===== src/rtl/enc_onehot_stream.sv =====
// enc_onehot_stream: handshaked bit-index encoder.
// A request vector is taken in on in_val/in_rdy. Strict mode (in_mode=0) returns
// a single index and flags anything that is not one-hot. Enumerate mode
// (in_mode=1) returns every set bit, lowest first, one index per output beat.
//
//   state | meaning
//   IDLE  | waiting for a vector; in_rdy high, no output pending
//   SEND  | presenting an index for the latched mask; in_rdy low
module enc_onehot_stream #(
    parameter int p_nbits     = 16,
    parameter int p_idx_nbits = $clog2(p_nbits)
) (
    input  logic                   clk,
    input  logic                   reset,
    input  logic                   in_val,
    output logic                   in_rdy,
    input  logic [p_nbits-1:0]     in_msg,
    input  logic                   in_mode,
    output logic                   out_val,
    input  logic                   out_rdy,
    output logic [p_idx_nbits-1:0] out_idx,
    output logic                   out_err,
    output logic                   out_last
);

    typedef enum logic {
        IDLE = 1'b0,
        SEND = 1'b1
    } state_t;

    state_t             state;
    logic [p_nbits-1:0] mask;
    logic               mode;
    logic [p_nbits-1:0] mask_next;

    // Encodes a mask into {idx, err, last} for the given mode. Outputs are
    // registered, so this is evaluated on the value the mask is about to take.
    function automatic logic [p_idx_nbits+1:0] encode(input logic [p_nbits-1:0] v,
                                                      input logic               m);
        logic [p_idx_nbits-1:0] lsb;
        logic                   one;
        lsb = '0;
        for (int i = p_nbits - 1; i >= 0; i--) begin
            if (v[i]) begin
                lsb = p_idx_nbits'(i);
            end
        end
        one = (v != '0) && ((v & (v - p_nbits'(1))) == '0);
        if (!m) begin
            // Non-one-hot input reports index 0, as the fixed encoder did.
            return {(one ? lsb : {p_idx_nbits{1'b0}}), !one, 1'b1};
        end else if (v == '0) begin
            return {{p_idx_nbits{1'b0}}, 1'b1, 1'b1};
        end else begin
            return {lsb, 1'b0, one};
        end
    endfunction

    // Mask with its lowest set bit cleared; a zero mask stays zero.
    always_comb begin
        mask_next = mask & (mask - p_nbits'(1));
    end

    // Input ready only in IDLE and never while reset is held.
    assign in_rdy = (state == IDLE) && !reset;

    // Control FSM, mask/mode registers and registered output fields.
    always_ff @(posedge clk) begin
        if (reset) begin
            state    <= IDLE;
            mask     <= '0;
            mode     <= 1'b0;
            out_val  <= 1'b0;
            out_idx  <= '0;
            out_err  <= 1'b0;
            out_last <= 1'b0;
        end else begin
            case (state)
                IDLE: begin
                    if (in_val) begin
                        state   <= SEND;
                        mask    <= in_msg;
                        mode    <= in_mode;
                        out_val <= 1'b1;
                        {out_idx, out_err, out_last} <= encode(in_msg, in_mode);
                    end
                end
                SEND: begin
                    if (out_rdy) begin
                        mask <= mask_next;
                        if (out_last) begin
                            state    <= IDLE;
                            out_val  <= 1'b0;
                            out_idx  <= '0;
                            out_err  <= 1'b0;
                            out_last <= 1'b0;
                        end else begin
                            {out_idx, out_err, out_last} <= encode(mask_next, mode);
                        end
                    end
                end
                default: begin
                    state   <= IDLE;
                    out_val <= 1'b0;
                end
            endcase
        end
    end

endmodule


===== config.mk =====
export PLATFORM = asap7
export DESIGN_NAME = enc_onehot_stream
export DESIGN_NICKNAME = d
export VERILOG_FILES = /design/src/rtl/enc_onehot_stream.sv
export SDC_FILE = /design/constraint.sdc
export NUM_CORES = 1
export LEC_CHECK = 0
export ABC_AREA = 1
export BUFFER_PORTS_ARGS = -buffer_cell BUFx2_ASAP7_75t_R
export CORE_MARGIN = 2
export CORE_UTILIZATION = 60
export CORNER = TC
export CTS_CLUSTER_SIZE = 24
export DETAILED_ROUTE_END_ITERATION = 8
export PLACE_DENSITY_LB_ADDON = 0.05
export SYNTH_ARGS = -nofsm -noshare
export SYNTH_HDL_FRONTEND = slang
export SYNTH_SLANG_ARGS = --single-unit

===== constraint.sdc =====
# times in ps, capacitances in fF
create_clock -name clk -period 570 [get_ports clk]
set_input_delay 28.5 -clock clk [delete_from_list [all_inputs] [get_ports clk]]
set_output_delay 28.5 -clock clk [all_outputs]
set_load 0.5 [all_outputs]

==> report_table.html, run 1 <==
<table>
<tr><th>Metric</th><th>Value</th></tr>
<tr><th colspan="2">Outcome</th></tr>
<tr><td>Status</td><td>completed</td></tr>
<tr><th colspan="2">Logic synthesis</th></tr>
<tr><td>Yosys reg bits</td><td>25</td></tr>
<tr><td>Synth warn</td><td>1</td></tr>
<tr><td>Proportion of synthesized flip-flops having asynchronous set or reset</td><td>0</td></tr>
<tr><td>Post-Syn Nets</td><td>358</td></tr>
<tr><td>Primary FF master, synth</td><td>DFFHQNx1_ASAP7_75t_R</td></tr>
<tr><td>Share of the yosys chip area belonging to registers</td><td>0.204</td></tr>
<tr><td>Syn Inst Count</td><td>337</td></tr>
<tr><td>Cell with the most instances after synthesis</td><td>INVx1_ASAP7_75t_R</td></tr>
<tr><td>Area leader, netlist</td><td>DFFHQNx1_ASAP7_75t_R</td></tr>
<tr><td>Area share of the leading cell type in the synthesized netlist</td><td>0.204</td></tr>
<tr><td>Top cell types by occurrence after synthesis</td><td>INVx1_ASAP7_75t_R (60), AO21x1_ASAP7_75t_R (46), AOI21x1_ASAP7_75t_R (43), NOR2x1_ASAP7_75t_R (42), DFFHQNx1_ASAP7_75t_R (25)</td></tr>
<tr><td>Main area contributors after synthesis</td><td>DFFHQNx1_ASAP7_75t_R (20%), AOI21x1_ASAP7_75t_R (14%), AO21x1_ASAP7_75t_R (11%), NOR2x1_ASAP7_75t_R (10%), INVx1_ASAP7_75t_R (7.3%)</td></tr>
<tr><td>Unique masters post-synth</td><td>29</td></tr>
<tr><td>Mean post-synth cell area</td><td>0.106 um2</td></tr>
<tr><td>Summed instance area of the synthesized netlist</td><td>35.7 um2</td></tr>
<tr><th colspan="2">Place</th></tr>
<tr><td>Placer congestion estimate</td><td>0.571</td></tr>
<tr><td>Total placed cells including tap cells</td><td>411</td></tr>
<tr><td>Count of buffers inserted at the top-level ports</td><td>28</td></tr>
<tr><td>Placed wire-length estimate</td><td>600 um</td></tr>
<tr><th colspan="2">Clocking</th></tr>
<tr><td>Inserted Clock Buffers</td><td>3</td></tr>
<tr><td>Clock insertion delay at the later pin of the skew report</td><td>52 ps</td></tr>
<tr><td>Clock transition at the registers of the reported paths</td><td>46 ps</td></tr>
<tr><td>Maximum clock insertion buffer count</td><td>2</td></tr>
<tr><td>TritonCTS clock tree</td><td>done</td></tr>
<tr><td>Clock net sink count</td><td>25</td></tr>
<tr><td>Root buffer cell</td><td>BUFx2_ASAP7_75t_R</td></tr>
<tr><td>Post_cts resized</td><td>0</td></tr>
<tr><td>Number of H-tree levels</td><td>1</td></tr>
<tr><th colspan="2">Worst hold path</th></tr>
<tr><td>Cell depth of the worst hold path</td><td>4</td></tr>
<tr><td>Hold-critical path endpoint</td><td>mask[3]$_SDFFE_PP0P_</td></tr>
<tr><td>Tightest Hold Check Type</td><td>in2reg</td></tr>
<tr><td>HP Start</td><td>in_msg[3]</td></tr>
<tr><th colspan="2">Timing</th></tr>
<tr><td>Total setup violations reported at the end of the flow</td><td>0</td></tr>
<tr><td>Ratio of final minimum period to clock period</td><td>0.735</td></tr>
<tr><td>Unrepaired setup endpoints after global routing</td><td>false</td></tr>
<tr><td>Maximum clock frequency</td><td>2390 MHz</td></tr>
<tr><td>Number of failing hold endpoints at the final stage</td><td>0</td></tr>
<tr><td>Max transition margin</td><td>0.386</td></tr>
<tr><td>WHS</td><td>9.41 ps</td></tr>
<tr><td>Actual slew at the worst max-slew pin</td><td>196 ps</td></tr>
<tr><td>Time the worst path needs with I/O delays and setup</td><td>419 ps</td></tr>
<tr><td>Final total negative setup slack</td><td>0 ps</td></tr>
<tr><td>Pins Over Slew Limit</td><td>0</td></tr>
<tr><td>Final Skew</td><td>4.72 ps</td></tr>
<tr><th colspan="2">GRT</th></tr>
<tr><td>Pin count of the biggest net entering global routing</td><td>27</td></tr>
<tr><td>Global-route wire length before repair</td><td>1.18 mm</td></tr>
<tr><td>Total global routing track utilization</td><td>0.0653</td></tr>
<tr><td>Via count of the first global-routing pass</td><td>2570</td></tr>
<tr><td>Total global routing overflow</td><td>0</td></tr>
<tr><th colspan="2">Routing</th></tr>
<tr><td>Number of routed nets with antenna violations</td><td>0</td></tr>
<tr><td>Total number of vias</td><td>2751</td></tr>
<tr><td>Detailed Route Iter0 Violations</td><td>68</td></tr>
<tr><td>Detailed-routed wire length on M4</td><td>74 um</td></tr>
<tr><td>Vias per inst</td><td>6.61</td></tr>
<tr><td>Detailed-routing iteration count for the pre-antenna-repair pass</td><td>4</td></tr>
<tr><td>DRC</td><td>0</td></tr>
<tr><td>DRT Wirelength</td><td>718 um</td></tr>
<tr><td>M2 WL</td><td>273 um</td></tr>
<tr><td>Sum of M3 wire segment lengths after detailed routing</td><td>350 um</td></tr>
<tr><td>Wire per inst</td><td>1.73 um</td></tr>
<tr><th colspan="2">Worst setup path</th></tr>
<tr><td>WP data arrival</td><td>465 ps</td></tr>
<tr><td>CP max FO</td><td>26</td></tr>
<tr><td>Category of the most critical setup path</td><td>reg2reg</td></tr>
<tr><td>Reg-to-reg startpoint</td><td>state$_SDFF_PP0_</td></tr>
<tr><td>Crit path launch type</td><td>flop</td></tr>
<tr><td>Worst endpoint required time</td><td>616 ps</td></tr>
<tr><td>Logic depth of the worst register-to-register path</td><td>7</td></tr>
<tr><td>Reg-to-reg slack, setup</td><td>151 ps</td></tr>
<tr><td>Reg2reg end</td><td>out_err$_SDFFE_PP0P_</td></tr>
<tr><td>Critical path endpoint category</td><td>flop</td></tr>
<tr><th colspan="2">Floorplan</th></tr>
<tr><td>Number of cell rows</td><td>27</td></tr>
<tr><td>Core region area</td><td>55.5 um2</td></tr>
<tr><td>Die ar.</td><td>137 um2</td></tr>
<tr><td>Initial standard-cell utilization of the core</td><td>0.644</td></tr>
<tr><td>Chip height</td><td>11.7 um</td></tr>
<tr><td>Number of I/O pins</td><td>29</td></tr>
<tr><td>Horiz. Die Dim</td><td>11.7 um</td></tr>
<tr><th colspan="2">Finish</th></tr>
<tr><td>Number of filler instances in the final layout</td><td>322</td></tr>
<tr><td>Fraction of final layout cells with drive strength greater than 1</td><td>0.218</td></tr>
<tr><td>Synth-to-layout area growth</td><td>9.76%</td></tr>
<tr><td>Total inserted antenna cells</td><td>0</td></tr>
<tr><td>Final layout net count</td><td>384</td></tr>
<tr><td>Finished Layout Cells</td><td>416</td></tr>
<tr><th colspan="2">Job</th></tr>
<tr><td>Total of max-cap violations</td><td>0</td></tr>
<tr><th colspan="2">Power</th></tr>
<tr><td>Highest ir drop seen on vdd</td><td>0.00115 V</td></tr>
<tr><td>Total Power Consumption</td><td>0.190 mW</td></tr>
<tr><td>Pwr dens</td><td>4840 mW/mm2</td></tr>
<tr><td>Static Leakage</td><td>28.3 nW</td></tr>
</table>
## timing repair
item                                    in CTS  in global routing
hold endpoints to repair                     0                  1
endpoints found under the setup margin       0                  0
hold buffers                                 0                  1
setup buffers                                0                  0
## through the flow
| stage | worst slack (ps) | instance area (um2) | util |
|---|---|---|---|
| after floorplan | 199 | 35.7 | - |
| after global placement | 170 | 38.7 | 0.697 |
| after detailed placement | 160 | 38.7 | 0.697 |
| after CTS | 158 | 39.1 | 0.705 |
| after global routing | 136 | 39.2 | 0.706 |
| final | 151 | 39.2 | 0.706 |
## area by class of cell
type | count | area, um2 | area share
Clock buffer | 4 | 0.423 | 0.0108
Inverter | 62 | 2.76 | 0.0703
Multi-Input combinational cell | 240 | 24.9 | 0.634
Sequential cell | 25 | 7.29 | 0.186
Tap cell | 54 | 1.57 | 0.0402
Timing Repair Buffer | 31 | 2.29 | 0.0584
## logic make-up (layout without fill, tap and decap cells)
| kind of cell | Yosys count | after routing | synth area share |
|---|---|---|---|
| and+or+nand+nor | 111 | 111 | 0.313 |
| AOI/OAI and AO/OA | 128 | 128 | 0.379 |
| buffers and inverters | 72 | 97 | 0.0996 |
| DFF | 25 | 25 | 0.204 |
| adders and majority gates | 1 | 1 | 0.00408 |
## how the worst max path moves through the flow
stage | end | from | depth (start not counted)
2_1_floorplan | out_err$_SDFFE_PP0P_ | mask[0]$_SDFFE_PP0P_ | 13
3_3_place_gp | out_err$_SDFFE_PP0P_ | state$_SDFF_PP0_ | 7
3_5_place_dp | out_err$_SDFFE_PP0P_ | state$_SDFF_PP0_ | 7
4_1_cts | out_err$_SDFFE_PP0P_ | state$_SDFF_PP0_ | 7
5_1_grt | out_err$_SDFFE_PP0P_ | state$_SDFF_PP0_ | 7
6_report | out_err$_SDFFE_PP0P_ | state$_SDFF_PP0_ | 7
## per-layer routing
metal / global-route usage / share of wire
M5: 0.0189 / 0.028
M3: 0.132 / 0.49
M7: 0 / 0
M6: 0 / 0
M2: 0.147 / 0.38
M4: 0.0172 / 0.10
## power breakdown
part / switching, mW / leakage, nW / internal [mW]
Combinational: 0.0577 / 22.2 / 0.0374
Sequential: 0.00655 / 5.67 / 0.0584
Clock: 0.0168 / 0.512 / 0.0128
Total: 0.0810 / 28.3 / 0.109
## cell usage in the layout, fill, tap and decap left out, types with 2 or more instances in the layout
cell type             synthesis  routed
INVx1_ASAP7_75t_R            60      60
NOR2x1_ASAP7_75t_R           42      42
OAI21x1_ASAP7_75t_R          20      20
BUFx3_ASAP7_75t_R             0       2
AND2x2_ASAP7_75t_R           16      16
NOR3x1_ASAP7_75t_R            6       6
OR3x1_ASAP7_75t_R             3       3
AOI22x1_ASAP7_75t_R           2       2
OA21x2_ASAP7_75t_R            9       9
OA211x2_ASAP7_75t_R           5       5
NAND2x2_ASAP7_75t_R           4       4
AO21x1_ASAP7_75t_R           46      46
AOI21x1_ASAP7_75t_R          43      43
NOR2x2_ASAP7_75t_R            4       4
AND3x1_ASAP7_75t_R            6       6
BUFx2_ASAP7_75t_R             9      32
DFFHQNx1_ASAP7_75t_R         25      25
AO22x1_ASAP7_75t_R            2       2
NAND2x1_ASAP7_75t_R          21      21
NAND3x1_ASAP7_75t_R           4       4
## critical path: stages, from the launching register on
cell and delay, ps:
DFFHQNx1_ASAP7_75t_R 109, INVx1_ASAP7_75t_R 31, AND2x2_ASAP7_75t_R 33, NOR2x1_ASAP7_75t_R 12
BUFx3_ASAP7_75t_R 39, INVx1_ASAP7_75t_R 103, OA21x2_ASAP7_75t_R 51, OA21x2_ASAP7_75t_R 22
## sequential cells by signal, indices dropped and copies added, names as in the netlist
name      count
mask         16
mode          1
out_err       1
out_idx       4
out_last      1
out_val       1
state         1
No activity file was read; power rests on OpenSTA's default activity.
==> run 2, diff against run 1 <==
==> constraint.sdc (replaced) <==
# times in ps, capacitances in fF
create_clock -name clk -period 410 [get_ports clk]
set_input_delay 20.5 -clock clk [delete_from_list [all_inputs] [get_ports clk]]
set_output_delay 20.5 -clock clk [all_outputs]
set_load 0.5 [all_outputs]
==> report_table.html, run 2 (synthesized netlist as in run 1, its figures left out) <==
<table>
<tr><th>Metric</th><th>Value</th></tr>
<tr><th colspan="2">Routing</th></tr>
<tr><td>Wire per inst</td><td>1.74 um</td></tr>
<tr><td>DRT Wirelength</td><td>730 um</td></tr>
<tr><td>Number of routed nets with antenna violations</td><td>0</td></tr>
<tr><td>Detailed-routing iteration count for the pre-antenna-repair pass</td><td>3</td></tr>
<tr><td>Vias per inst</td><td>6.69</td></tr>
<tr><td>Detailed Route Iter0 Violations</td><td>37</td></tr>
<tr><td>DRC</td><td>0</td></tr>
<tr><td>Total number of vias</td><td>2809</td></tr>
<tr><th colspan="2">Worst setup path</th></tr>
<tr><td>Critical path endpoint category</td><td>flop</td></tr>
<tr><td>CP max FO</td><td>7</td></tr>
<tr><td>Reg2reg end</td><td>out_err$_SDFFE_PP0P_</td></tr>
<tr><td>Crit path launch type</td><td>flop</td></tr>
<tr><td>Logic depth of the worst register-to-register path</td><td>13</td></tr>
<tr><td>Worst endpoint required time</td><td>455 ps</td></tr>
<tr><td>Reg-to-reg startpoint</td><td>mask[1]$_SDFFE_PP0P_</td></tr>
<tr><td>Category of the most critical setup path</td><td>reg2reg</td></tr>
<tr><td>Reg-to-reg slack, setup</td><td>27 ps</td></tr>
<tr><td>WP data arrival</td><td>428 ps</td></tr>
<tr><th colspan="2">GRT</th></tr>
<tr><td>Via count of the first global-routing pass</td><td>2638</td></tr>
<tr><td>Pin count of the biggest net entering global routing</td><td>26</td></tr>
<tr><td>Global-route wire length before repair</td><td>1.19 mm</td></tr>
<tr><td>Total global routing overflow</td><td>0</td></tr>
<tr><td>Total global routing track utilization</td><td>0.0650</td></tr>
<tr><th colspan="2">Floorplan</th></tr>
<tr><td>Initial standard-cell utilization of the core</td><td>0.644</td></tr>
<tr><td>Die ar.</td><td>137 um2</td></tr>
<tr><td>Number of cell rows</td><td>27</td></tr>
<tr><td>Number of I/O pins</td><td>29</td></tr>
<tr><td>Horiz. Die Dim</td><td>11.7 um</td></tr>
<tr><td>Core region area</td><td>55.5 um2</td></tr>
<tr><td>Chip height</td><td>11.7 um</td></tr>
<tr><th colspan="2">Clocking</th></tr>
<tr><td>TritonCTS clock tree</td><td>done</td></tr>
<tr><td>Maximum clock insertion buffer count</td><td>2</td></tr>
<tr><td>Setup bufs post-CTS</td><td>0</td></tr>
<tr><td>Number of H-tree levels</td><td>1</td></tr>
<tr><td>Root buffer cell</td><td>BUFx2_ASAP7_75t_R</td></tr>
<tr><td>Clock insertion delay at the later pin of the skew report</td><td>50 ps</td></tr>
<tr><td>Post_cts resized</td><td>0</td></tr>
<tr><td>Clock transition at the registers of the reported paths</td><td>44 ps</td></tr>
<tr><td>Clock net sink count</td><td>25</td></tr>
<tr><td>Inserted Clock Buffers</td><td>3</td></tr>
<tr><th colspan="2">Worst hold path</th></tr>
<tr><td>Cell depth of the worst hold path</td><td>4</td></tr>
<tr><td>Tightest Hold Check Type</td><td>in2reg</td></tr>
<tr><td>Hold-critical path endpoint</td><td>mask[3]$_SDFFE_PP0P_</td></tr>
<tr><td>HP Start</td><td>in_msg[3]</td></tr>
<tr><th colspan="2">Place</th></tr>
<tr><td>Total placed cells including tap cells</td><td>415</td></tr>
<tr><td>Placed wire-length estimate</td><td>605 um</td></tr>
<tr><td>Count of buffers inserted at the top-level ports</td><td>28</td></tr>
<tr><td>Post-DP Area</td><td>39.1 um2</td></tr>
<tr><td>Placer congestion estimate</td><td>0.572</td></tr>
<tr><th colspan="2">Power</th></tr>
<tr><td>Total Power Consumption</td><td>0.256 mW</td></tr>
<tr><td>Pwr dens</td><td>6500 mW/mm2</td></tr>
<tr><td>Highest ir drop seen on vdd</td><td>0.00171 V</td></tr>
<tr><td>Static Leakage</td><td>28.6 nW</td></tr>
<tr><th colspan="2">Finish</th></tr>
<tr><td>Regs by FF count</td><td>mask x16, out_idx x4</td></tr>
<tr><td>Reg with most FFs</td><td>mask</td></tr>
<tr><td>Largest register FFs</td><td>16</td></tr>
<tr><td>Leading cell type in the layout, fill and taps excluded</td><td>INVx1_ASAP7_75t_R</td></tr>
<tr><td>Total inserted antenna cells</td><td>0</td></tr>
<tr><td>Final layout net count</td><td>388</td></tr>
<tr><td>Fraction of final layout cells with drive strength greater than 1</td><td>0.227</td></tr>
<tr><td>Final standard cell area without fillers</td><td>39.4 um2</td></tr>
<tr><td>Finished Layout Cells</td><td>420</td></tr>
<tr><td>Synth-to-layout area growth</td><td>10.4%</td></tr>
<tr><td>Most frequent cells in the layout</td><td>INVx1_ASAP7_75t_R (60), AO21x1_ASAP7_75t_R (46), AOI21x1_ASAP7_75t_R (43)</td></tr>
<tr><th colspan="2">Timing</th></tr>
<tr><td>Actual slew at the worst max-slew pin</td><td>84.5 ps</td></tr>
<tr><td>Final Skew</td><td>4.74 ps</td></tr>
<tr><td>Total setup violations reported at the end of the flow</td><td>0</td></tr>
<tr><td>WHS</td><td>2.57 ps</td></tr>
<tr><td>Maximum clock frequency</td><td>2610 MHz</td></tr>
<tr><td>Max transition margin</td><td>0.736</td></tr>
<tr><td>Final total negative setup slack</td><td>0 ps</td></tr>
<tr><td>Ratio of final minimum period to clock period</td><td>0.935</td></tr>
<tr><td>Time the worst path needs with I/O delays and setup</td><td>383 ps</td></tr>
<tr><td>Number of failing hold endpoints at the final stage</td><td>0</td></tr>
<tr><td>Pins Over Slew Limit</td><td>0</td></tr>
<tr><td>Unrepaired setup endpoints after global routing</td><td>false</td></tr>
<tr><th colspan="2">Job</th></tr>
<tr><td>Total of max-cap violations</td><td>0</td></tr>
<tr><th colspan="2">Outcome</th></tr>
<tr><td>Status</td><td>completed</td></tr>
</table>
[run 2: timing repair]
item	in CTS	in global routing
endpoints found under the setup margin	0	0
endpoints found under the hold margin	1	0
hold buffers	1	0
[run 2: routing by layer]
metal  global-route usage  vias to the layer above  wire [um]
M1                      -                     1162          -
M2                  0.147                     1487        286
M3                  0.131                      136        351
M4                 0.0155                       24         68
M5                 0.0201                        0         23
M6                      0                        0          0
M7                      0                        -          0
[run 2: cell type report]
class / count / area, um2
inverters: 62 / 2.76
fillers: 357 / 16.1
clock buffers: 4 / 0.292
well taps: 54 / 1.57
flip-flops and latches: 25 / 7.29
multi-input cells: 240 / 24.9
repair buffers: 35 / 2.64
[run 2: through the flow]
step / setup WS [ps] / util
2_1_floorplan: 38.5 / -
3_3_place_gp: 33.2 / 0.704
3_5_place_dp: 28.2 / 0.704
4_1_cts: 26.5 / 0.710
5_1_grt: 10.8 / 0.710
6_report: 26.5 / 0.710
[run 2: worst max-delay path by stage]
stage                          from              endpoint  slack [ps]  cells past startpoint
2_1_floorplan  mask[0]$_SDFFE_PP0P_  out_err$_SDFFE_PP0P_          39                     13
3_3_place_gp   mask[0]$_SDFFE_PP0P_  out_err$_SDFFE_PP0P_          33                     13
3_5_place_dp   mask[0]$_SDFFE_PP0P_  out_err$_SDFFE_PP0P_          28                     13
4_1_cts        mask[0]$_SDFFE_PP0P_  out_err$_SDFFE_PP0P_          27                     13
5_1_grt        mask[1]$_SDFFE_PP0P_  out_err$_SDFFE_PP0P_          11                     13
6_report       mask[1]$_SDFFE_PP0P_  out_err$_SDFFE_PP0P_          27                     13
[run 2: where the power goes]
part           switching, mW  leakage (nW)  total [mW]  internal, mW
combinational         0.0823          22.7       0.136        0.0533
sequential           0.00740          5.67      0.0887        0.0812
clock                 0.0220         0.273      0.0321        0.0100
total                  0.112          28.6       0.256         0.145
[run 2: critical path, cell delays in order, from the launching register on]
cell and delay (ps):
DFFHQNx1_ASAP7_75t_R 74, NAND2x2_ASAP7_75t_R 36, NOR2x2_ASAP7_75t_R 26, AO21x2_ASAP7_75t_R 35, AND2x2_ASAP7_75t_R 31, NAND2x2_ASAP7_75t_R 26
INVx1_ASAP7_75t_R 17, NAND2x1_ASAP7_75t_R 15, OAI21x1_ASAP7_75t_R 12, NAND2x1_ASAP7_75t_R 15, NOR2x1_ASAP7_75t_R 15, AOI21x1_ASAP7_75t_R 24
OA21x2_ASAP7_75t_R 29, OA21x2_ASAP7_75t_R 20
==> run 3, diff against run 2 <==
==> constraint.sdc (replaced) <==
# times in ps, capacitances in fF
create_clock -name clk -period 400 [get_ports clk]
set_input_delay 20 -clock clk [delete_from_list [all_inputs] [get_ports clk]]
set_output_delay 20 -clock clk [all_outputs]
set_load 0.5 [all_outputs]
==> report_table.html, run 3 (synthesized netlist as in run 1, its figures left out) <==
<table>
<tr><th>Metric</th><th>Value</th></tr>
<tr><th colspan="2">Timing</th></tr>
<tr><td>Unrepaired setup endpoints after global routing</td><td>false</td></tr>
<tr><td>Total setup violations reported at the end of the flow</td><td>0</td></tr>
<tr><td>Number of failing hold endpoints at the final stage</td><td>0</td></tr>
<tr><td>Max transition margin</td><td>0.733</td></tr>
<tr><td>Actual slew at the worst max-slew pin</td><td>85.5 ps</td></tr>
<tr><td>Final total negative setup slack</td><td>0 ps</td></tr>
<tr><td>Ratio of final minimum period to clock period</td><td>0.963</td></tr>
<tr><td>Final Skew</td><td>4.11 ps</td></tr>
<tr><td>Maximum clock frequency</td><td>2590 MHz</td></tr>
<tr><td>Time the worst path needs with I/O delays and setup</td><td>385 ps</td></tr>
<tr><td>Pins Over Slew Limit</td><td>0</td></tr>
<tr><th colspan="2">GRT</th></tr>
<tr><td>Via count of the first global-routing pass</td><td>2610</td></tr>
<tr><td>Total global routing track utilization</td><td>0.0674</td></tr>
<tr><td>Global-route wire length before repair</td><td>1.23 mm</td></tr>
<tr><td>Total global routing overflow</td><td>0</td></tr>
<tr><td>Pin count of the biggest net entering global routing</td><td>25</td></tr>
<tr><th colspan="2">Job</th></tr>
<tr><td>Total of max-cap violations</td><td>0</td></tr>
<tr><th colspan="2">Routing</th></tr>
<tr><td>Number of routed nets with antenna violations</td><td>0</td></tr>
<tr><td>Detailed-routing iteration count for the pre-antenna-repair pass</td><td>4</td></tr>
<tr><td>M2 WL</td><td>284 um</td></tr>
<tr><td>Detailed-routed wire length on M4</td><td>76 um</td></tr>
<tr><td>Wire per inst</td><td>1.73 um</td></tr>
<tr><td>Vias per inst</td><td>6.66</td></tr>
<tr><td>Sum of M3 wire segment lengths after detailed routing</td><td>352 um</td></tr>
<tr><td>DRC</td><td>0</td></tr>
<tr><td>Detailed Route Iter0 Violations</td><td>58</td></tr>
<tr><td>Total number of vias</td><td>2819</td></tr>
<tr><td>DRT Wirelength</td><td>731 um</td></tr>
<tr><th colspan="2">Floorplan</th></tr>
<tr><td>Chip height</td><td>11.7 um</td></tr>
<tr><td>Number of I/O pins</td><td>29</td></tr>
<tr><td>Die ar.</td><td>137 um2</td></tr>
<tr><td>Number of cell rows</td><td>27</td></tr>
<tr><td>Core region area</td><td>55.5 um2</td></tr>
<tr><td>Initial standard-cell utilization of the core</td><td>0.644</td></tr>
<tr><td>Horiz. Die Dim</td><td>11.7 um</td></tr>
<tr><th colspan="2">Finish</th></tr>
<tr><td>Largest register FFs</td><td>16</td></tr>
<tr><td>Reg with most FFs</td><td>mask</td></tr>
<tr><td>Leading cell type in the layout, fill and taps excluded</td><td>INVx1_ASAP7_75t_R</td></tr>
<tr><td>Synth-to-layout area growth</td><td>11.1%</td></tr>
<tr><td>Total inserted antenna cells</td><td>0</td></tr>
<tr><td>Regs by FF count</td><td>mask x16, out_idx x4</td></tr>
<tr><td>Most frequent cells in the layout</td><td>INVx1_ASAP7_75t_R (60), AO21x1_ASAP7_75t_R (46), AOI21x1_ASAP7_75t_R (43)</td></tr>
<tr><td>Fraction of final layout cells with drive strength greater than 1</td><td>0.233</td></tr>
<tr><td>Final layout net count</td><td>391</td></tr>
<tr><th colspan="2">Power</th></tr>
<tr><td>Pwr dens</td><td>6680 mW/mm2</td></tr>
<tr><td>Total Power Consumption</td><td>0.265 mW</td></tr>
<tr><td>Static Leakage</td><td>29.0 nW</td></tr>
<tr><td>Highest ir drop seen on vdd</td><td>0.00168 V</td></tr>
<tr><th colspan="2">Worst setup path</th></tr>
<tr><td>Crit path launch type</td><td>flop</td></tr>
<tr><td>Worst endpoint required time</td><td>445 ps</td></tr>
<tr><td>CP max FO</td><td>7</td></tr>
<tr><td>WP data arrival</td><td>431 ps</td></tr>
<tr><td>Critical path endpoint category</td><td>flop</td></tr>
<tr><td>Logic depth of the worst register-to-register path</td><td>14</td></tr>
<tr><td>Category of the most critical setup path</td><td>reg2reg</td></tr>
<tr><th colspan="2">Clocking</th></tr>
<tr><td>TritonCTS clock tree</td><td>done</td></tr>
<tr><td>Clock insertion delay at the later pin of the skew report</td><td>51 ps</td></tr>
<tr><td>Inserted Clock Buffers</td><td>3</td></tr>
<tr><td>Root buffer cell</td><td>BUFx2_ASAP7_75t_R</td></tr>
<tr><td>Maximum clock insertion buffer count</td><td>2</td></tr>
<tr><td>Number of H-tree levels</td><td>1</td></tr>
<tr><td>Clock net sink count</td><td>25</td></tr>
<tr><td>Clock transition at the registers of the reported paths</td><td>44 ps</td></tr>
<tr><th colspan="2">Place</th></tr>
<tr><td>Count of buffers inserted at the top-level ports</td><td>28</td></tr>
<tr><td>Placed wire-length estimate</td><td>611 um</td></tr>
<tr><td>Placer congestion estimate</td><td>0.578</td></tr>
<tr><th colspan="2">Outcome</th></tr>
<tr><td>Status</td><td>completed</td></tr>
<tr><th colspan="2">Worst hold path</th></tr>
<tr><td>Tightest Hold Check Type</td><td>in2reg</td></tr>
<tr><td>Cell depth of the worst hold path</td><td>4</td></tr>
</table>
-- run 3: worst max-delay path, cell delays in order, from the launching register on --
cell	delay, ps
DFFHQNx1_ASAP7_75t_R	75
NAND2x2_ASAP7_75t_R	37
AND2x2_ASAP7_75t_R	36
INVx2_ASAP7_75t_R	14
NAND3x1_ASAP7_75t_R	17
NOR2x1_ASAP7_75t_R	24
NAND2x2_ASAP7_75t_R	27
INVx1_ASAP7_75t_R	18
NAND2x1_ASAP7_75t_R	15
OAI21x1_ASAP7_75t_R	12
NAND2x1_ASAP7_75t_R	15
NOR2x1_ASAP7_75t_R	15
AOI21x1_ASAP7_75t_R	24
OA21x2_ASAP7_75t_R	29
OA21x2_ASAP7_75t_R	20
-- run 3: layout make-up --
cell class / instances / area (um2)
fill: 333 / 15.8
multi-input combinational: 240 / 24.9
inverter: 62 / 2.76
sequential: 25 / 7.29
clock buffer: 4 / 0.292
timing repair buffer: 38 / 2.90
tap: 54 / 1.57
-- run 3: final timing paths --
kind	startpoint	endpoint	slack, ps
setup / recovery	mask[1]$_SDFFE_PP0P_	out_err$_SDFFE_PP0P_	15
hold / removal	in_msg[3]	mask[3]$_SDFFE_PP0P_	1
setup reg to reg	mask[1]$_SDFFE_PP0P_	out_err$_SDFFE_PP0P_	15
hold reg to reg	mask[15]$_SDFFE_PP0P_	mask[15]$_SDFFE_PP0P_	65
-- run 3: where the power goes --
group | leakage, nW | internal, mW | total, mW | switching [mW]
clock network | 0.273 | 0.0103 | 0.0336 | 0.0234
registers | 5.67 | 0.0833 | 0.0908 | 0.00748
logic | 23.1 | 0.0556 | 0.141 | 0.0851
-- run 3: through the flow --
| stage | std cells | setup slack (ps) | instance area, um2 | utilization | hold slack (ps) |
|---|---|---|---|---|---|
| 2_1_floorplan | 337 | 28.5 | 35.7 | - | 39.1 |
| 3_3_place_gp | 417 | 23.3 | 39.2 | 0.707 | 56.8 |
| 3_5_place_dp | 417 | 17.6 | 39.2 | 0.707 | 57.0 |
| 4_1_cts | 422 | 15.6 | 39.6 | 0.713 | 0.459 |
| 5_1_grt | 423 | 1.33 | 39.7 | 0.715 | 0.238 |
| 6_report | 423 | 14.6 | 39.7 | 0.715 | 1.09 |
-- run 3: what timing repair did --
action,CTS,global route
hold buffers,1,0
resized for setup,0,0
endpoints found under the hold margin,1,0
setup endpoints to repair,0,1
setup buffers,0,1
-- run 3: routing by layer --
layer | vias up | GRT usage | share of wire
M1 | 1168 | - | -
M2 | 1482 | 0.157 | 0.39
M3 | 144 | 0.134 | 0.48
M4 | 25 | 0.0163 | 0.10
M5 | 0 | 0.0177 | 0.025
M6 | 0 | 0 | 0
M7 | - | 0 | 0
